<file path="src/rtl/sequence_generator_pkg.sv">
// Shared definitions for the serial pattern transmitter: state encoding and
// default widths used as parameter defaults by the top and its shift register.
package sequence_generator_pkg;

  localparam int DEF_PAT_W = 8;
  localparam int DEF_LEN_W = 4;
  localparam int DEF_REP_W = 4;
  localparam int DEF_GAP_W = 4;

  typedef enum logic [1:0] {
    IDLE = 2'd0,
    SEND = 2'd1,
    GAP  = 2'd2,
    DONE = 2'd3
  } state_t;

endpackage

</file>
<file path="src/rtl/seq_shift_reg.sv">
// Loadable left-shift register with a registered serial MSB output.
// A load presents the top bit of the used field at once and keeps the rest queued.
module seq_shift_reg
  import sequence_generator_pkg::*;
#(
  parameter int PAT_W = DEF_PAT_W,
  parameter int LEN_W = DEF_LEN_W
) (
  input  logic             clk,
  input  logic             rst,
  input  logic             load,
  input  logic             shift,
  input  logic [PAT_W-1:0] din,
  input  logic [LEN_W-1:0] len,
  output logic             sout
);

  logic [PAT_W-1:0] data;
  logic [PAT_W-1:0] aligned;

  // Push the used field pattern[len-1:0] up against the MSB; upper unused bits fall off.
  assign aligned = din << (LEN_W'(PAT_W) - len);

  always_ff @(posedge clk) begin
    if (rst) begin
      data <= '0;
      sout <= 1'b0;
    end else if (load) begin
      sout <= aligned[PAT_W-1];
      data <= aligned << 1;
    end else if (shift) begin
      sout <= data[PAT_W-1];
      data <= data << 1;
    end else begin
      sout <= 1'b0;
    end
  end

endmodule

</file>
<file path="src/rtl/sequence_generator.sv">
// Serial bit-pattern transmitter: sends pattern[len-1:0] MSB-first, repeated
// rep times with gap idle cycles between repetitions, then pulses done.
module sequence_generator
  import sequence_generator_pkg::*;
#(
  parameter int PAT_W = DEF_PAT_W,
  parameter int LEN_W = DEF_LEN_W,
  parameter int REP_W = DEF_REP_W,
  parameter int GAP_W = DEF_GAP_W
) (
  input  logic             clk,
  input  logic             rst,
  input  logic             start,
  input  logic [PAT_W-1:0] pattern,
  input  logic [LEN_W-1:0] pat_len,
  input  logic [REP_W-1:0] rep,
  input  logic [GAP_W-1:0] gap,
  output logic             x,
  output logic             x_valid,
  output logic             busy,
  output logic             done
);

  state_t state, state_n;

  logic [LEN_W-1:0] bit_cnt, bit_cnt_n;
  logic [REP_W-1:0] rep_cnt, rep_cnt_n;
  logic [GAP_W-1:0] gap_cnt, gap_cnt_n;

  logic [PAT_W-1:0] sh_pattern, sh_pattern_n;
  logic [LEN_W-1:0] sh_len, sh_len_n;
  logic [GAP_W-1:0] sh_gap, sh_gap_n;

  logic [LEN_W-1:0] eff_len;
  logic [REP_W-1:0] eff_rep;

  logic             sr_load;
  logic             sr_shift;
  logic [PAT_W-1:0] sr_din;
  logic [LEN_W-1:0] sr_len;

  assign eff_len = (pat_len == '0 || pat_len > LEN_W'(PAT_W)) ? LEN_W'(PAT_W) : pat_len;
  assign eff_rep = (rep == '0) ? REP_W'(1) : rep;

  // bit_cnt holds the index of the bit currently on x; rep_cnt the repetitions still owed after this one.
  always_comb begin
    state_n      = state;
    bit_cnt_n    = bit_cnt;
    rep_cnt_n    = rep_cnt;
    gap_cnt_n    = gap_cnt;
    sh_pattern_n = sh_pattern;
    sh_len_n     = sh_len;
    sh_gap_n     = sh_gap;
    sr_load      = 1'b0;
    sr_shift     = 1'b0;
    sr_din       = sh_pattern;
    sr_len       = sh_len;

    case (state)
      IDLE, DONE: begin
        if (start) begin
          state_n      = SEND;
          sh_pattern_n = pattern;
          sh_len_n     = eff_len;
          sh_gap_n     = gap;
          bit_cnt_n    = eff_len - LEN_W'(1);
          rep_cnt_n    = eff_rep - REP_W'(1);
          sr_load      = 1'b1;
          sr_din       = pattern;
          sr_len       = eff_len;
        end else begin
          state_n = IDLE;
        end
      end
      SEND: begin
        if (bit_cnt != '0) begin
          bit_cnt_n = bit_cnt - LEN_W'(1);
          sr_shift  = 1'b1;
        end else if (rep_cnt != '0) begin
          if (sh_gap != '0) begin
            state_n   = GAP;
            gap_cnt_n = sh_gap - GAP_W'(1);
          end else begin
            bit_cnt_n = sh_len - LEN_W'(1);
            rep_cnt_n = rep_cnt - REP_W'(1);
            sr_load   = 1'b1;
          end
        end else begin
          state_n = DONE;
        end
      end
      GAP: begin
        if (gap_cnt != '0) begin
          gap_cnt_n = gap_cnt - GAP_W'(1);
        end else begin
          state_n   = SEND;
          bit_cnt_n = sh_len - LEN_W'(1);
          rep_cnt_n = rep_cnt - REP_W'(1);
          sr_load   = 1'b1;
        end
      end
      default: state_n = IDLE;
    endcase
  end

  // Status outputs are registered from the next state so they line up with x.
  always_ff @(posedge clk) begin
    if (rst) begin
      state      <= IDLE;
      bit_cnt    <= '0;
      rep_cnt    <= '0;
      gap_cnt    <= '0;
      sh_pattern <= '0;
      sh_len     <= '0;
      sh_gap     <= '0;
      x_valid    <= 1'b0;
      busy       <= 1'b0;
      done       <= 1'b0;
    end else begin
      state      <= state_n;
      bit_cnt    <= bit_cnt_n;
      rep_cnt    <= rep_cnt_n;
      gap_cnt    <= gap_cnt_n;
      sh_pattern <= sh_pattern_n;
      sh_len     <= sh_len_n;
      sh_gap     <= sh_gap_n;
      x_valid    <= (state_n == SEND);
      busy       <= (state_n == SEND) || (state_n == GAP);
      done       <= (state_n == DONE);
    end
  end

  seq_shift_reg #(
    .PAT_W(PAT_W),
    .LEN_W(LEN_W)
  ) u_shift (
    .clk  (clk),
    .rst  (rst),
    .load (sr_load),
    .shift(sr_shift),
    .din  (sr_din),
    .len  (sr_len),
    .sout (x)
  );

endmodule
</file>
<file path="config.mk">
export PLATFORM = ihp-sg13g2
export DESIGN_NAME = sequence_generator
export DESIGN_NICKNAME = d
export VERILOG_FILES = /design/src/rtl/sequence_generator_pkg.sv /design/src/rtl/seq_shift_reg.sv /design/src/rtl/sequence_generator.sv
export SDC_FILE = /design/constraint.sdc
export NUM_CORES = 1
export LEC_CHECK = 0
export BUFFER_PORTS_ARGS = -buffer_cell sg13g2_buf_2
export CAP_MARGIN = 10
export CORE_UTILIZATION = 25
export DETAILED_ROUTE_END_ITERATION = 8
export GPL_TIMING_DRIVEN = 0
export PLACE_DENSITY_LB_ADDON = 0.25
export SYNTH_ARGS = -nofsm -noshare
export SYNTH_HDL_FRONTEND = slang
export SYNTH_SLANG_ARGS = --single-unit
</file>
<file path="constraint.sdc">
create_clock -name clk -period 1.3 [get_ports clk]
set_input_delay 0.065 -clock clk [delete_from_list [all_inputs] [get_ports clk]]
set_output_delay 0.065 -clock clk [all_outputs]
set_load 0.01 [all_outputs]
</file>
=== Yosys cells after proc, flatten, opt, wreduce, memory -nomap -nowiden ===
Cells that the tools add are included.

* Logic and storage cells: 94
* Output and inout bits: 4
* Flip-flop bits (word level): 41
* Bits in read-only memories: 0
* RAM bits: 0
* Memories kept: 0
* Latch bits: 0
* Input bits: 23

* Bitwise gates (word level): 0
* Order comparisons: 1
* Reduce and logical (&&, ||, !) cells: 16
* Div/mod/pow operators: 0
* Add/sub/neg operators: 8
* $mul: 0
* Equal/unequal tests: 15
* Shift operators: 1
* Multiplexer cells: 41

{| class="wikitable"
|+ Operators with widths
! kind !! number
|-
| 4-bit two-way mux || 18
|-
| 8-bit two-way mux || 4
|-
| 4-bit by 1-bit subtractor with 4-bit output (second input constant) || 7
|-
| 4-bit case mux with 3 select lines || 2
|-
| 4-bit nonzero test || 4
|-
| 2-bit != test (second input constant) || 7
|-
| 1-bit two-way mux || 10
|-
| 5-bit AND reduction || 2
|-
| 2-bit == test (second input constant) || 4
|-
| 4-bit logical NOT || 2
|-
| 2-bit two-way mux || 4
|-
| 4-bit case mux with 2 select lines || 1
|-
| 8-bit by 4-bit left shift with 8-bit output || 1
|-
| 3-bit != test (second input constant) || 2
|-
| 2-bit case mux with 3 select lines || 1
|-
| 2-bit by 1-bit == test with 1-bit output (second input constant) || 2
|-
| 4-bit greater-than comparator (second input constant) || 1
|-
| 4-bit AND reduction || 1
|-
| 2-bit nonzero test || 2
|-
| 4-bit subtractor (first input constant) || 1
|-
| 1-bit case mux with 3 select lines || 1
|-
| 2-bit logical NOT || 1
|-
| 1-bit logical OR || 2
|-
| 2-bit AND reduction || 1
|-
| 2-bit OR reduction || 1
|}

=== Logic depth before layout (Yosys ltp) ===
Gate-level depths: netlist of run 1.

* Word-level depth: 8
* Depth in mapped cells: 9

=== By module ===
Synthesis of run 1 repeated with hierarchy kept, for this count alone.

* Cells, all modules: 319
* Area, all modules: 4,882.3 µm²

{| class="wikitable"
|+ Modules (own cells, without submodules)
! module !! cells each !! sequential area each (µm²) !! times used !! area an instance (µm²)
|-
| sequence_generator || 227 || 1,616.6 || 1 || 3,470.8
|-
| seq_shift_reg || 92 || 391.9 || 1 || 1,411.5
|}

=== Worst setup path before layout of run 1 ===
No wires, ideal clock.

* Kind: flip-flop to flip-flop
* Start: register sh_gap[1]
* End: register u_shift.data[4]
* Period minus slack after synthesis: 1.258 ns
* Cell stages (with the launch flop): 8
* Arrival: 1.120 ns
* Path buffers: 1
* Setup time: 0.138 ns
* Setup slack: 0.042 ns
* Required time: 1.162 ns
* Cells stage by stage: dfrbpq_1 > nor4_1 > nand4_1 > and2_1 > buf_4 > or3_1 > a21o_1 > a221oi_1

* Word-level cells in the longest chain between the ends: 6

{| class="wikitable"
|+ RTL lines
! element !! RTL line !! RTL
|-
| start: declaration || sequence_generator.sv:32 || <nowiki>logic [GAP_W-1:0] sh_gap, sh_gap_n;</nowiki>
|-
| start signal: assignment || sequence_generator.sv:126 || <nowiki>sh_gap <= sh_gap_n;</nowiki>
|-
| 4-bit nonzero test * || sequence_generator.sv:80 || <nowiki>if (sh_gap != '0) begin</nowiki>
|-
| 1-bit two-way mux * || sequence_generator.sv:80 ||
|-
| 1-bit two-way mux * || sequence_generator.sv:79 || <nowiki>end else if (rep_cnt != '0) begin</nowiki>
|-
| 1-bit two-way mux * || sequence_generator.sv:76 || <nowiki>if (bit_cnt != '0) begin</nowiki>
|-
| 1-bit case mux with 3 select lines * || sequence_generator.sv:59 || <nowiki>case (state)</nowiki>
|-
| 8-bit two-way mux / 2-bit nonzero test (equally long branches) || -- ||
|-
| end signal: assignment || seq_shift_reg.sv:30 || <nowiki>data <= aligned << 1;</nowiki>
|-
| end signal: assignment || seq_shift_reg.sv:33 || <nowiki>data <= data << 1;</nowiki>
|-
| end: declaration || seq_shift_reg.sv:18 || <nowiki>logic [PAT_W-1:0] data;</nowiki>
|}

Every way passes the cells marked *; elsewhere a longest branch is shown, timed or not.
A chain may end at the register's enable or synchronous reset.

=== Worst setup path in the final report of run 1 ===
* Start: register state[1]
* End: register u_shift.data[4]

* Word-level cells in the longest chain between the ends: 6

{| class="wikitable"
|+ RTL lines
! element !! RTL line !! RTL
|-
| start: declaration || sequence_generator.sv:24 || <nowiki>state_t state, state_n;</nowiki>
|-
| start signal: assignment || sequence_generator.sv:120 || <nowiki>state <= state_n;</nowiki>
|-
| 2-bit == test / 2-bit logical NOT (equally long branches) || sequence_generator.sv:59 ||
|-
| 2-bit OR reduction || sequence_generator.sv:59 ||
|-
| 4-bit two-way mux || sequence_generator.sv:59 ||
|-
| 4-bit subtractor || seq_shift_reg.sv:22 || <nowiki>assign aligned = din << (LEN_W'(PAT_W) - len);</nowiki>
|-
| 8-bit by 4-bit left shift with 8-bit output || seq_shift_reg.sv:22 ||
|-
| 8-bit two-way mux || seq_shift_reg.sv:28 || <nowiki>end else if (load) begin</nowiki>
|}

Several ways; a longest one is shown, not always the timed one.

==> flow_summary.json, run 1 <==
{
  "post-synth-top-area-cell": "dfrbpq_1",
  "hp-class": "in2reg",
  "postLayoutCoreUtil": 0.343,
  "ys_seq_area_frac": 0.391,
  "path_class": "reg2reg",
  "drv_cap": 0,
  "post-route-period-util": 1.01,
  "period_minus_slack_ns": 1.32,
  "max-vdd-ir-drop_mv": 12.5,
  "violations": "negative setup slack",
  "htreeDepth": 3,
  "drv_fanout": 0,
  "slew_headroom": 0.894,
  "grt_pass1_vias": 3055,
  "yosys-top-cells-area": "dfrbpq_1 (39%), nand2_1 (7.6%), a21oi_1 (6.7%), o21ai_1 (6.2%), mux2_1 (4.2%)",
  "die_x_um": 178,
  "r2r-end": "u_shift.data[4]$_SDFFE_PP0P_",
  "outcome": "finished, violations left",
  "synth_top_area_share": 0.391,
  "whs_path_depth": 3,
  "initial_core_util": 0.257,
  "n_antenna_cell": 0,
  "synth_common_cells": "nand2_1 (54), dfrbpq_1 (41), a21oi_1 (38), o21ai_1 (35), nor2_1 (26)",
  "instances_no_fill": 507,
  "slew_viol_final": 0,
  "synthesis.area_um2": 5130,
  "final_nets": 525,
  "crit_path_start": "state[1]$_SDFF_PP0_",
  "synthToLayoutAreaGrowth_pct": 33.5,
  "grt_pass1_wl_mm": 19.5,
  "cts_tree": "done",
  "grt_use_total": 0.0546,
  "routed_via_density": 5.95,
  "place_congestion": 0.471,
  "hold_buffers": 0,
  "p_per_area_nw_per_um2": 681,
  "cts_buffers": 9,
  "worstSetupEndpointType": "flip-flop",
  "tap_cells": 0,
  "die_h_um": 178,
  "rsz0062_at_grt": "yes",
  "setup_viol": 4,
  "skew_ns": 0.00696,
  "detail-route-antenna-nets": 0,
  "syn_inst": 359,
  "io_buffers": 24,
  "crit_end": "u_shift.data[4]$_SDFFE_PP0P_",
  "clk_pin_slew_ns": 0.03,
  "dp_cells": 441,
  "worst-r2r-cell-count": 8,
  "timing.final.ws_setup_ns": -0.0187,
  "insertion_delay_ns": 0.18,
  "p_leak_nw": 854,
  "coreArea_um2": 20000,
  "wl_mm": 12.7,
  "grt-ovfl-total": 0,
  "whs_ns": 0.0624,
  "crit_required_ns": 1.33,
  "start_kind": "flip-flop",
  "hold_viol_final": 0,
  "die_area_um2": 31800,
  "drt_pre_antenna_iters": 4,
  "drive_above_1_share": 0.205,
  "syn_avg_cell_area_um2": 14.3,
  "synth_top_flop_cell": "dfrbpq_1",
  "synth_cell_type_count": 34,
  "cts_root_buf": "buf_8",
  "worst_slew_pin_slew_ns": 0.266,
  "drt_iter0_markers": 139,
  "grt_max_degree": 9,
  "dp_hpwl_mm": 9.21,
  "vias": 3016,
  "arrival_ns": 1.35,
  "synth-seq-cells": 41,
  "power_mw": 4.67,
  "fmax_ghz": 0.758,
  "critPathMaxFanout": 5,
  "worstReg2RegStart": "state[1]$_SDFF_PP0_",
  "ys_warn_count": 1,
  "drc": 0,
  "num_io_pins": 27,
  "cts_sinks": 41,
  "wl_per_cell_um": 25.0,
  "num_rows": 37,
  "pre_cts_ws_ns": -0.379,
  "r2r_slack_ns": -0.02,
  "clk_path_buf_depth": 2,
  "grt_antenna_before_repair": 0,
  "yosysMostFrequentCell": "nand2_1"
}
==> placed cells by master (no fill, tap or decap), drive strengths merged, types with 2 or more instances in the layout <==
master | Yosys | final
nor3 | 11 | 11
a21oi | 38 | 38
a22oi | 17 | 17
nand2b | 15 | 15
xnor2 | 5 | 5
or3 | 2 | 2
mux4 | 3 | 3
mux2 | 12 | 12
or2 | 2 | 2
and3 | 2 | 2
xor2 | 2 | 2
a221oi | 11 | 11
a21o | 6 | 6
o21ai | 35 | 35
nor2b | 13 | 13
dfrbpq | 41 | 41
nand4 | 3 | 3
inv | 10 | 17
buf | 21 | 122
nor4 | 4 | 4
nor2 | 28 | 28
nand3 | 12 | 12
tiehi | 1 | 41
nand2 | 55 | 55
and2 | 8 | 8
==> critical path: stages, from the launching register on <==
cell and delay [ns]:
dfrbpq_1 0.19, buf_8 0.08, xor2_1 0.19, buf_4 0.16
o21ai_1 0.07, a22oi_1 0.13, o21ai_1 0.09, a21o_1 0.13
a221oi_1 0.14
==> final cells by class <==
cell class / instances / area, µm²
plain buffers: 19 / 270
clock buffers: 9 / 212
clock inverters: 7 / 38.1
fillers: 1339 / 13200
inverters: 10 / 54.4
multi-input cells: 286 / 2970
flip-flops and latches: 41 / 2020
tie cells: 41 / 298
repair buffers: 94 / 989
==> per-stage QoR <==
step,cell area (µm²),TNS (ns)
final,6850,-0.0568
after global routing,6850,-0.735
after CTS,6570,-0.0497
after detailed placement,5770,-6.67
after global placement,5640,-3.36
after floorplan,5430,0
==> registers in the layout (all words and copies together), names as in the netlist <==
register,flops
sh_gap,4
done,1
gap_cnt,4
x_valid,1
u_shift.sout,1
state,2
rep_cnt,4
bit_cnt,4
sh_len,4
busy,1
sh_pattern,8
u_shift.data,7
==> how the worst min path moves through the flow <==
| stage | slack [ns] | end | start |
|---|---|---|---|
| 2_1_floorplan | 0.17 | sh_gap[0]$_SDFFE_PP0P_ | gap[0] |
| 3_3_place_gp | 0.24 | sh_gap[3]$_SDFFE_PP0P_ | gap[3] |
| 3_5_place_dp | 0.24 | sh_gap[2]$_SDFFE_PP0P_ | gap[2] |
| 4_1_cts | 0.05 | sh_gap[2]$_SDFFE_PP0P_ | gap[2] |
| 5_1_grt | 0.05 | sh_gap[2]$_SDFFE_PP0P_ | gap[2] |
| 6_report | 0.06 | sh_gap[2]$_SDFFE_PP0P_ | gap[2] |
==> what timing repair did <==
item,CTS,global route
resized for setup,47,42
setup endpoints to repair,26,28
setup buffers,40,19
pin swaps,19,30
==> cell families after synthesis <==
logic type / count (synthesis) / share of synthesized area
and+or+nand+nor: 157 / 0.261
AOI/OAI and AO/OA: 107 / 0.211
DFF: 41 / 0.391
buffers and inverters: 31 / 0.0512
muxes: 15 / 0.0647
xor gates and xnor gates: 7 / 0.0198
other: 1 / 0.00141
==> where the power goes <==
part           switching [mW]  total [mW]  internal, mW
logic                   0.838        1.67         0.834
registers               0.110        2.10          1.99
clock network           0.375       0.901         0.525
total                    1.32        4.67          3.35
==> routing by layer <==
layer	up-vias	wire (µm)	GRT usage	share of wire
Metal1	1565	-	-	-
Metal3	58	5770	0.0904	0.45
Metal5	-	0	0	0
Metal4	0	340	0.00199	0.027
Metal2	1393	6590	0.130	0.52
No activity file was read; power rests on OpenSTA's default activity.
==> run 2: changes to the inputs <==
--- a/config.mk
+++ b/config.mk
@@ -11,6 +11,7 @@
 export DETAILED_ROUTE_END_ITERATION = 8
 export GPL_TIMING_DRIVEN = 0
 export PLACE_DENSITY_LB_ADDON = 0.25
+export RECOVER_POWER = 50
 export SYNTH_ARGS = -nofsm -noshare
 export SYNTH_HDL_FRONTEND = slang
 export SYNTH_SLANG_ARGS = --single-unit
==> flow_summary.json, run 2 (synthesis gave the netlist of run 1 again) <==
{
  "arrival_ns": 1.37,
  "final_nets": 525,
  "io_buffers": 24,
  "fmax_ghz": 0.757,
  "wl_metal3_mm": 5.80,
  "power_mw": 4.66,
  "path_class": "reg2reg",
  "grt_pass1_vias": 3055,
  "drt_pre_antenna_iters": 4,
  "worst_slew_pin_slew_ns": 0.269,
  "initial_core_util": 0.257,
  "crit_required_ns": 1.35,
  "drc": 0,
  "num_io_pins": 27,
  "detail-route-antenna-nets": 0,
  "num_rows": 37,
  "hp-class": "in2reg",
  "grt_max_degree": 9,
  "final_common_cell": "buf_1",
  "critPathMaxFanout": 5,
  "clk_path_buf_depth": 2,
  "crit_top_cell": "buf_8",
  "die_h_um": 178,
  "start_kind": "flip-flop",
  "drt_iter0_markers": 130,
  "insertion_delay_ns": 0.18,
  "crit_chain": "buf_8 -> xor2_1 -> nor2_2 -> buf_8 -> buf_1 -> mux2_1 -> a221oi_1 -> nor3_1",
  "hold_buffers": 0,
  "route.metal4.wl_um": 332,
  "htreeDepth": 3,
  "clk_pin_slew_ns": 0.03,
  "post-route-period-util": 1.02,
  "cp_slowest_cell": "a221oi_1",
  "crit_path_max_incr_delay_ns": 0.20,
  "max-vdd-ir-drop_mv": 12.5,
  "coreArea_um2": 20000,
  "slew_headroom": 0.893,
  "outcome": "finished, violations left",
  "critical_path_buf_inv_count": 3,
  "rsz0062_at_grt": "yes",
  "hold_viol_final": 0,
  "dp_hpwl_mm": 9.21,
  "layout_common_cells": "buf_1 (61), nand2_1 (51), tiehi (41)",
  "place_area_um2": 5770,
  "violations": "negative setup slack",
  "drv_cap": 0,
  "synthToLayoutAreaGrowth_pct": 33.3,
  "grt-ovfl-total": 0,
  "drive_above_1_share": 0.191,
  "routed_via_density": 5.97,
  "grt_pass1_wl_mm": 19.5,
  "cts_buffers": 9,
  "p_leak_nw": 854,
  "wl_metal2_mm": 6.56,
  "wl_per_cell_um": 25.0,
  "largest_register_ffs": 8,
  "crit_family": "buffers and inverters",
  "timing.final.ws_setup_ns": -0.0203,
  "reg_top3": "sh_pattern: 8 flops, u_shift.data: 7 flops",
  "vias": 3027,
  "regMostFlops": "sh_pattern",
  "cts_sinks": 41,
  "die_area_um2": 31800,
  "worstSetupEndpointType": "flip-flop",
  "wl_mm": 12.7,
  "fin_setup_tns_ns": -0.0531,
  "grt_antenna_before_repair": 0,
  "design_area_um2": 6840,
  "p_per_area_nw_per_um2": 681,
  "slew_viol_final": 0,
  "tap_cells": 0,
  "n_antenna_cell": 0,
  "grt_use_total": 0.0546,
  "skew_ns": 0.00755,
  "whs_ns": 0.0618,
  "cts_tree": "done",
  "drv_fanout": 0,
  "setup_viol": 3,
  "period_minus_slack_ns": 1.32,
  "die_x_um": 178,
  "cts_root_buf": "buf_8",
  "place_congestion": 0.471
}
## run 2: worst reg2reg max path, stage by stage (launching register included)
cell      delay (ns)
dfrbpq_1        0.18
buf_8           0.08
xor2_1          0.14
nor2_2          0.14
buf_8           0.11
buf_1           0.08
mux2_1          0.19
a221oi_1        0.20
nor3_1          0.07
## run 2: path summary, 6_finish.rpt
check	startpoint	to	depth (start not counted)	slack, ns
min	gap[2]	sh_gap[2]$_SDFFE_PP0P_	3	0.06
min reg2reg	u_shift.data[7]$_SDFFE_PP0P_	u_shift.sout$_SDFF_PP0_	2	0.30
max	state[1]$_SDFF_PP0_	u_shift.data[5]$_SDFFE_PP0P_	8	-0.02
max reg2reg	state[1]$_SDFF_PP0_	u_shift.data[5]$_SDFFE_PP0P_	8	-0.02
## run 2: timing repair
action                                 4_1_cts  5_1_grt
setup endpoints to repair                   26       28
setup buffers                               40       19
resized for setup                           47       42
endpoints found under the hold margin        0        0
pin swaps                                   19       30
## run 2: final cells by class
| class | count | area [µm²] |
|---|---|---|
| fillers | 1345 | 13200 |
| multi-input cells | 286 | 2970 |
| flip-flops and latches | 41 | 2020 |
| repair buffers | 94 | 980 |
| tie cells | 41 | 298 |
| plain buffers | 19 | 269 |
| clock buffers | 9 | 212 |
| inverters | 10 | 54.4 |
| clock inverters | 7 | 38.1 |
## run 2: metrics by stage
step | std cells | setup WS (ns) | util
after floorplan | 399 | 0.0421 | -
after global placement | 423 | -0.186 | 0.282
after detailed placement | 441 | -0.379 | 0.289
after CTS | 496 | -0.0255 | 0.329
after global routing | 507 | -0.106 | 0.342
final | 507 | -0.0203 | 0.342
## run 2: power by group
part	internal [mW]	switching, mW
Combinational	0.825	0.837
Clock	0.525	0.375
Sequential	1.99	0.110
## run 2: routing by layer
metal | part of all wire | global-route usage
Metal5 | 0 | 0
Metal4 | 0.026 | 0.00199
Metal3 | 0.46 | 0.0904
Metal2 | 0.52 | 0.130
==> run 3: changes to the inputs <==
--- a/config.mk
+++ b/config.mk
@@ -5,6 +5,7 @@
 export SDC_FILE = /design/constraint.sdc
 export NUM_CORES = 1
 export LEC_CHECK = 0
+export ABC_AREA = 1
 export BUFFER_PORTS_ARGS = -buffer_cell sg13g2_buf_2
 export CAP_MARGIN = 10
 export CORE_UTILIZATION = 25
==> flow_summary.json, run 3 <==
{
  "outcome": "finished, violations left",
  "violations": "negative setup slack",
  "path_class": "reg2reg",
  "drt_iter0_markers": 170,
  "synth-seq-cells": 41,
  "switchingPower_mw": 2.36,
  "final_nets": 539,
  "place_congestion": 0.456,
  "cts_buffers": 9,
  "drv_fanout": 0,
  "slew_viol_final": 0,
  "start_kind": "flip-flop",
  "max-vdd-ir-drop_mv": 73.6,
  "syn_avg_cell_area_um2": 12.9,
  "synth_cell_type_count": 23,
  "cts_root_buf": "buf_4",
  "clk_path_buf_depth": 2,
  "p_per_area_nw_per_um2": 1030,
  "regMostFlops": "sh_pattern",
  "fmax_ghz": 0.617,
  "detail-route-antenna-nets": 0,
  "wl_metal2_mm": 5.84,
  "synth_common_cells": "nand2_1 (91), inv_1 (44), o21ai_1 (43), dfrbpq_1 (41), nor2_1 (28)",
  "synthesis.area_um2": 4600,
  "worst_slew_pin_slew_ns": 0.341,
  "synth_top_flop_cell": "dfrbpq_1",
  "dp_hpwl_mm": 7.50,
  "wl_per_cell_um": 20.3,
  "syn_inst": 357,
  "cts_sinks": 41,
  "layout_common_cells": "buf_1 (69), nand2_1 (69), inv_1 (44)",
  "min_to": "sh_pattern[5]$_SDFF_PP0_",
  "worst-r2r-cell-count": 16,
  "worstSetupEndpointType": "flip-flop",
  "yosys-top-cells-area": "dfrbpq_1 (44%), nand2_1 (14%), o21ai_1 (8.5%), inv_1 (5.2%), nand3_1 (5.1%)",
  "multi_input_area_um2": 2390,
  "io_buffers": 25,
  "coreArea_um2": 17800,
  "die_x_um": 171,
  "comb_power_share": 0.550,
  "instances_no_fill": 521,
  "timing.final.ws_setup_ns": -0.321,
  "largest_register_ffs": 8,
  "routed_via_density": 5.19,
  "whs_ns": 0.0226,
  "ys_warn_count": 1,
  "fillers": 1218,
  "setup_viol": 25,
  "clk_pin_slew_ns": 0.05,
  "p_int_mw": 4.33,
  "r2r_slack_ns": -0.32,
  "reg_top3": "sh_pattern: 8 flops, u_shift.data: 7 flops",
  "regArea_um2": 2010,
  "dp_cells": 433,
  "initial_core_util": 0.258,
  "post-synth-top-area-cell": "dfrbpq_1",
  "hold_viol_final": 0,
  "rsz0062_at_grt": "yes",
  "slew_headroom": 0.864,
  "worstReg2RegStart": "state[0]$_SDFF_PP0_",
  "hp-class": "in2reg",
  "drive_above_1_share": 0.211,
  "whs_path_depth": 3,
  "wl_mm": 10.6,
  "seqPwrFrac": 0.361,
  "route.metal4.wl_um": 495,
  "grt_max_degree": 9,
  "num_io_pins": 27,
  "drv_cap": 0,
  "synth_top_area_share": 0.437,
  "post-route-period-util": 1.25,
  "vias": 2704,
  "grt_pass1_wl_mm": 16.5,
  "arrival_ns": 1.73,
  "n_antenna_cell": 0,
  "grt_antenna_before_repair": 0,
  "r2r-end": "u_shift.data[6]$_SDFFE_PP0P_",
  "drt_pre_antenna_iters": 4,
  "p_sw_frac": 0.353,
  "clkPwrFrac": 0.089,
  "skew_ns": 0.00757,
  "synthToLayoutAreaGrowth_pct": 41.7,
  "die_area_um2": 29100,
  "tap_cells": 0,
  "wl_metal3_mm": 4.26,
  "num_rows": 35,
  "insertion_delay_ns": 0.23,
  "top_layer_used": "Metal4",
  "grt-ovfl-total": 0,
  "drc": 0,
  "crit_required_ns": 1.41,
  "ys_seq_area_frac": 0.437,
  "period_minus_slack_ns": 1.62,
  "grt_pass1_vias": 2632,
  "p_leak_nw": 734,
  "yosysMostFrequentCell": "nand2_1",
  "design_area_um2": 6510,
  "die_h_um": 171,
  "htreeDepth": 3,
  "critPathMaxFanout": 6,
  "place_area_um2": 5280,
  "grt_use_total": 0.0505,
  "worstHoldStart": "pattern[5]",
  "cts_tree": "done"
}
run 3: changes by cell type in the layout (fill, tap and decap cells not counted), sizes merged, moves of 4 or more:
| cell | previous run | this run |
|---|---|---|
| nor2b | 13 | 0 |
| nand3 | 12 | 26 |
| a221oi | 11 | 2 |
| a21oi | 38 | 25 |
| o21ai | 35 | 43 |
| mux2 | 12 | 0 |
| and2 | 8 | 4 |
| a22oi | 17 | 2 |
| buf | 122 | 127 |
| nor3 | 11 | 1 |
| inv | 17 | 51 |
| nand2 | 55 | 95 |
run 3: worst max-delay path: stages, from the launching register on:
cell and delay, ns:
dfrbpq_2 0.20, xnor2_1 0.12, buf_2 0.12, nand2_2 0.06, buf_8 0.09, buf_16 0.07, buf_16 0.07, buf_16 0.07
o21ai_1 0.12, nand2_1 0.08, o21ai_1 0.07, nand2_1 0.11, nand2_1 0.06, nand3_1 0.12, nand2_1 0.06, nand2_1 0.05
nand2_1 0.03
run 3: cells by family after synthesis:
family	Yosys count	synth area share
AO/OA/AOI/OAI	75	0.154
XOR/XNOR	8	0.0253
buffers and inverters	54	0.0711
flip-flops	41	0.437
other	1	0.00158
AND/OR/NAND/NOR	178	0.311
run 3: cell type report:
type                    instances  share of cell area
plain buffers                  10              0.0281
flip-flops and latches         41               0.309
clock inverters                 7             0.00585
tie cells                      41              0.0457
multi-input cells             261               0.367
inverters                      44              0.0415
repair buffers                108               0.183
clock buffers                   9              0.0201
run 3: worst max-delay path by stage:
stage,endpoint,from,slack [ns]
6_report,u_shift.data[6]$_SDFFE_PP0P_,state[0]$_SDFF_PP0_,-0.32
5_1_grt,u_shift.data[6]$_SDFFE_PP0P_,state[1]$_SDFF_PP0_,-0.45
4_1_cts,u_shift.data[6]$_SDFFE_PP0P_,state[0]$_SDFF_PP0_,-0.31
3_5_place_dp,u_shift.data[6]$_SDFFE_PP0P_,state[0]$_SDFF_PP0_,-0.88
3_3_place_gp,u_shift.data[6]$_SDFFE_PP0P_,state[0]$_SDFF_PP0_,-0.50
2_1_floorplan,u_shift.data[6]$_SDFFE_PP0P_,state[0]$_SDFF_PP0_,-0.13
run 3: power groups by stage:
stage,Sequential (mW),Combinational (mW),Clock (mW)
after floorplan,2.40,1.74,0
after global placement,2.43,2.24,0
after detailed placement,2.43,2.33,0
after CTS,2.41,3.28,0.621
after global routing,2.44,4.06,0.682
final,2.41,3.68,0.597
run 3: through the flow:
step,util,power (mW),TNS (ns),setup WS [ns]
3_3_place_gp,0.292,4.67,-6.44,-0.501
3_5_place_dp,0.296,4.76,-16.58,-0.884
2_1_floorplan,-,4.14,-0.668,-0.129
5_1_grt,0.365,7.18,-7.50,-0.449
4_1_cts,0.349,6.32,-3.83,-0.314
6_report,0.365,6.69,-4.64,-0.321
run 3: timing repair:
| item | CTS | global route |
|---|---|---|
| pin swaps | 23 | 30 |
| endpoints found under the setup margin | 35 | 30 |
| setup buffers | 61 | 30 |
| hold buffers | 0 | 0 |
| resized for setup | 58 | 32 |
| cloned | 0 | 0 |
run 3: layer usage:
layer	vias up	GRT usage
Metal2	1145	0.134
Metal1	1468	-
Metal4	0	0.00188
Metal5	-	0
Metal3	91	0.0727
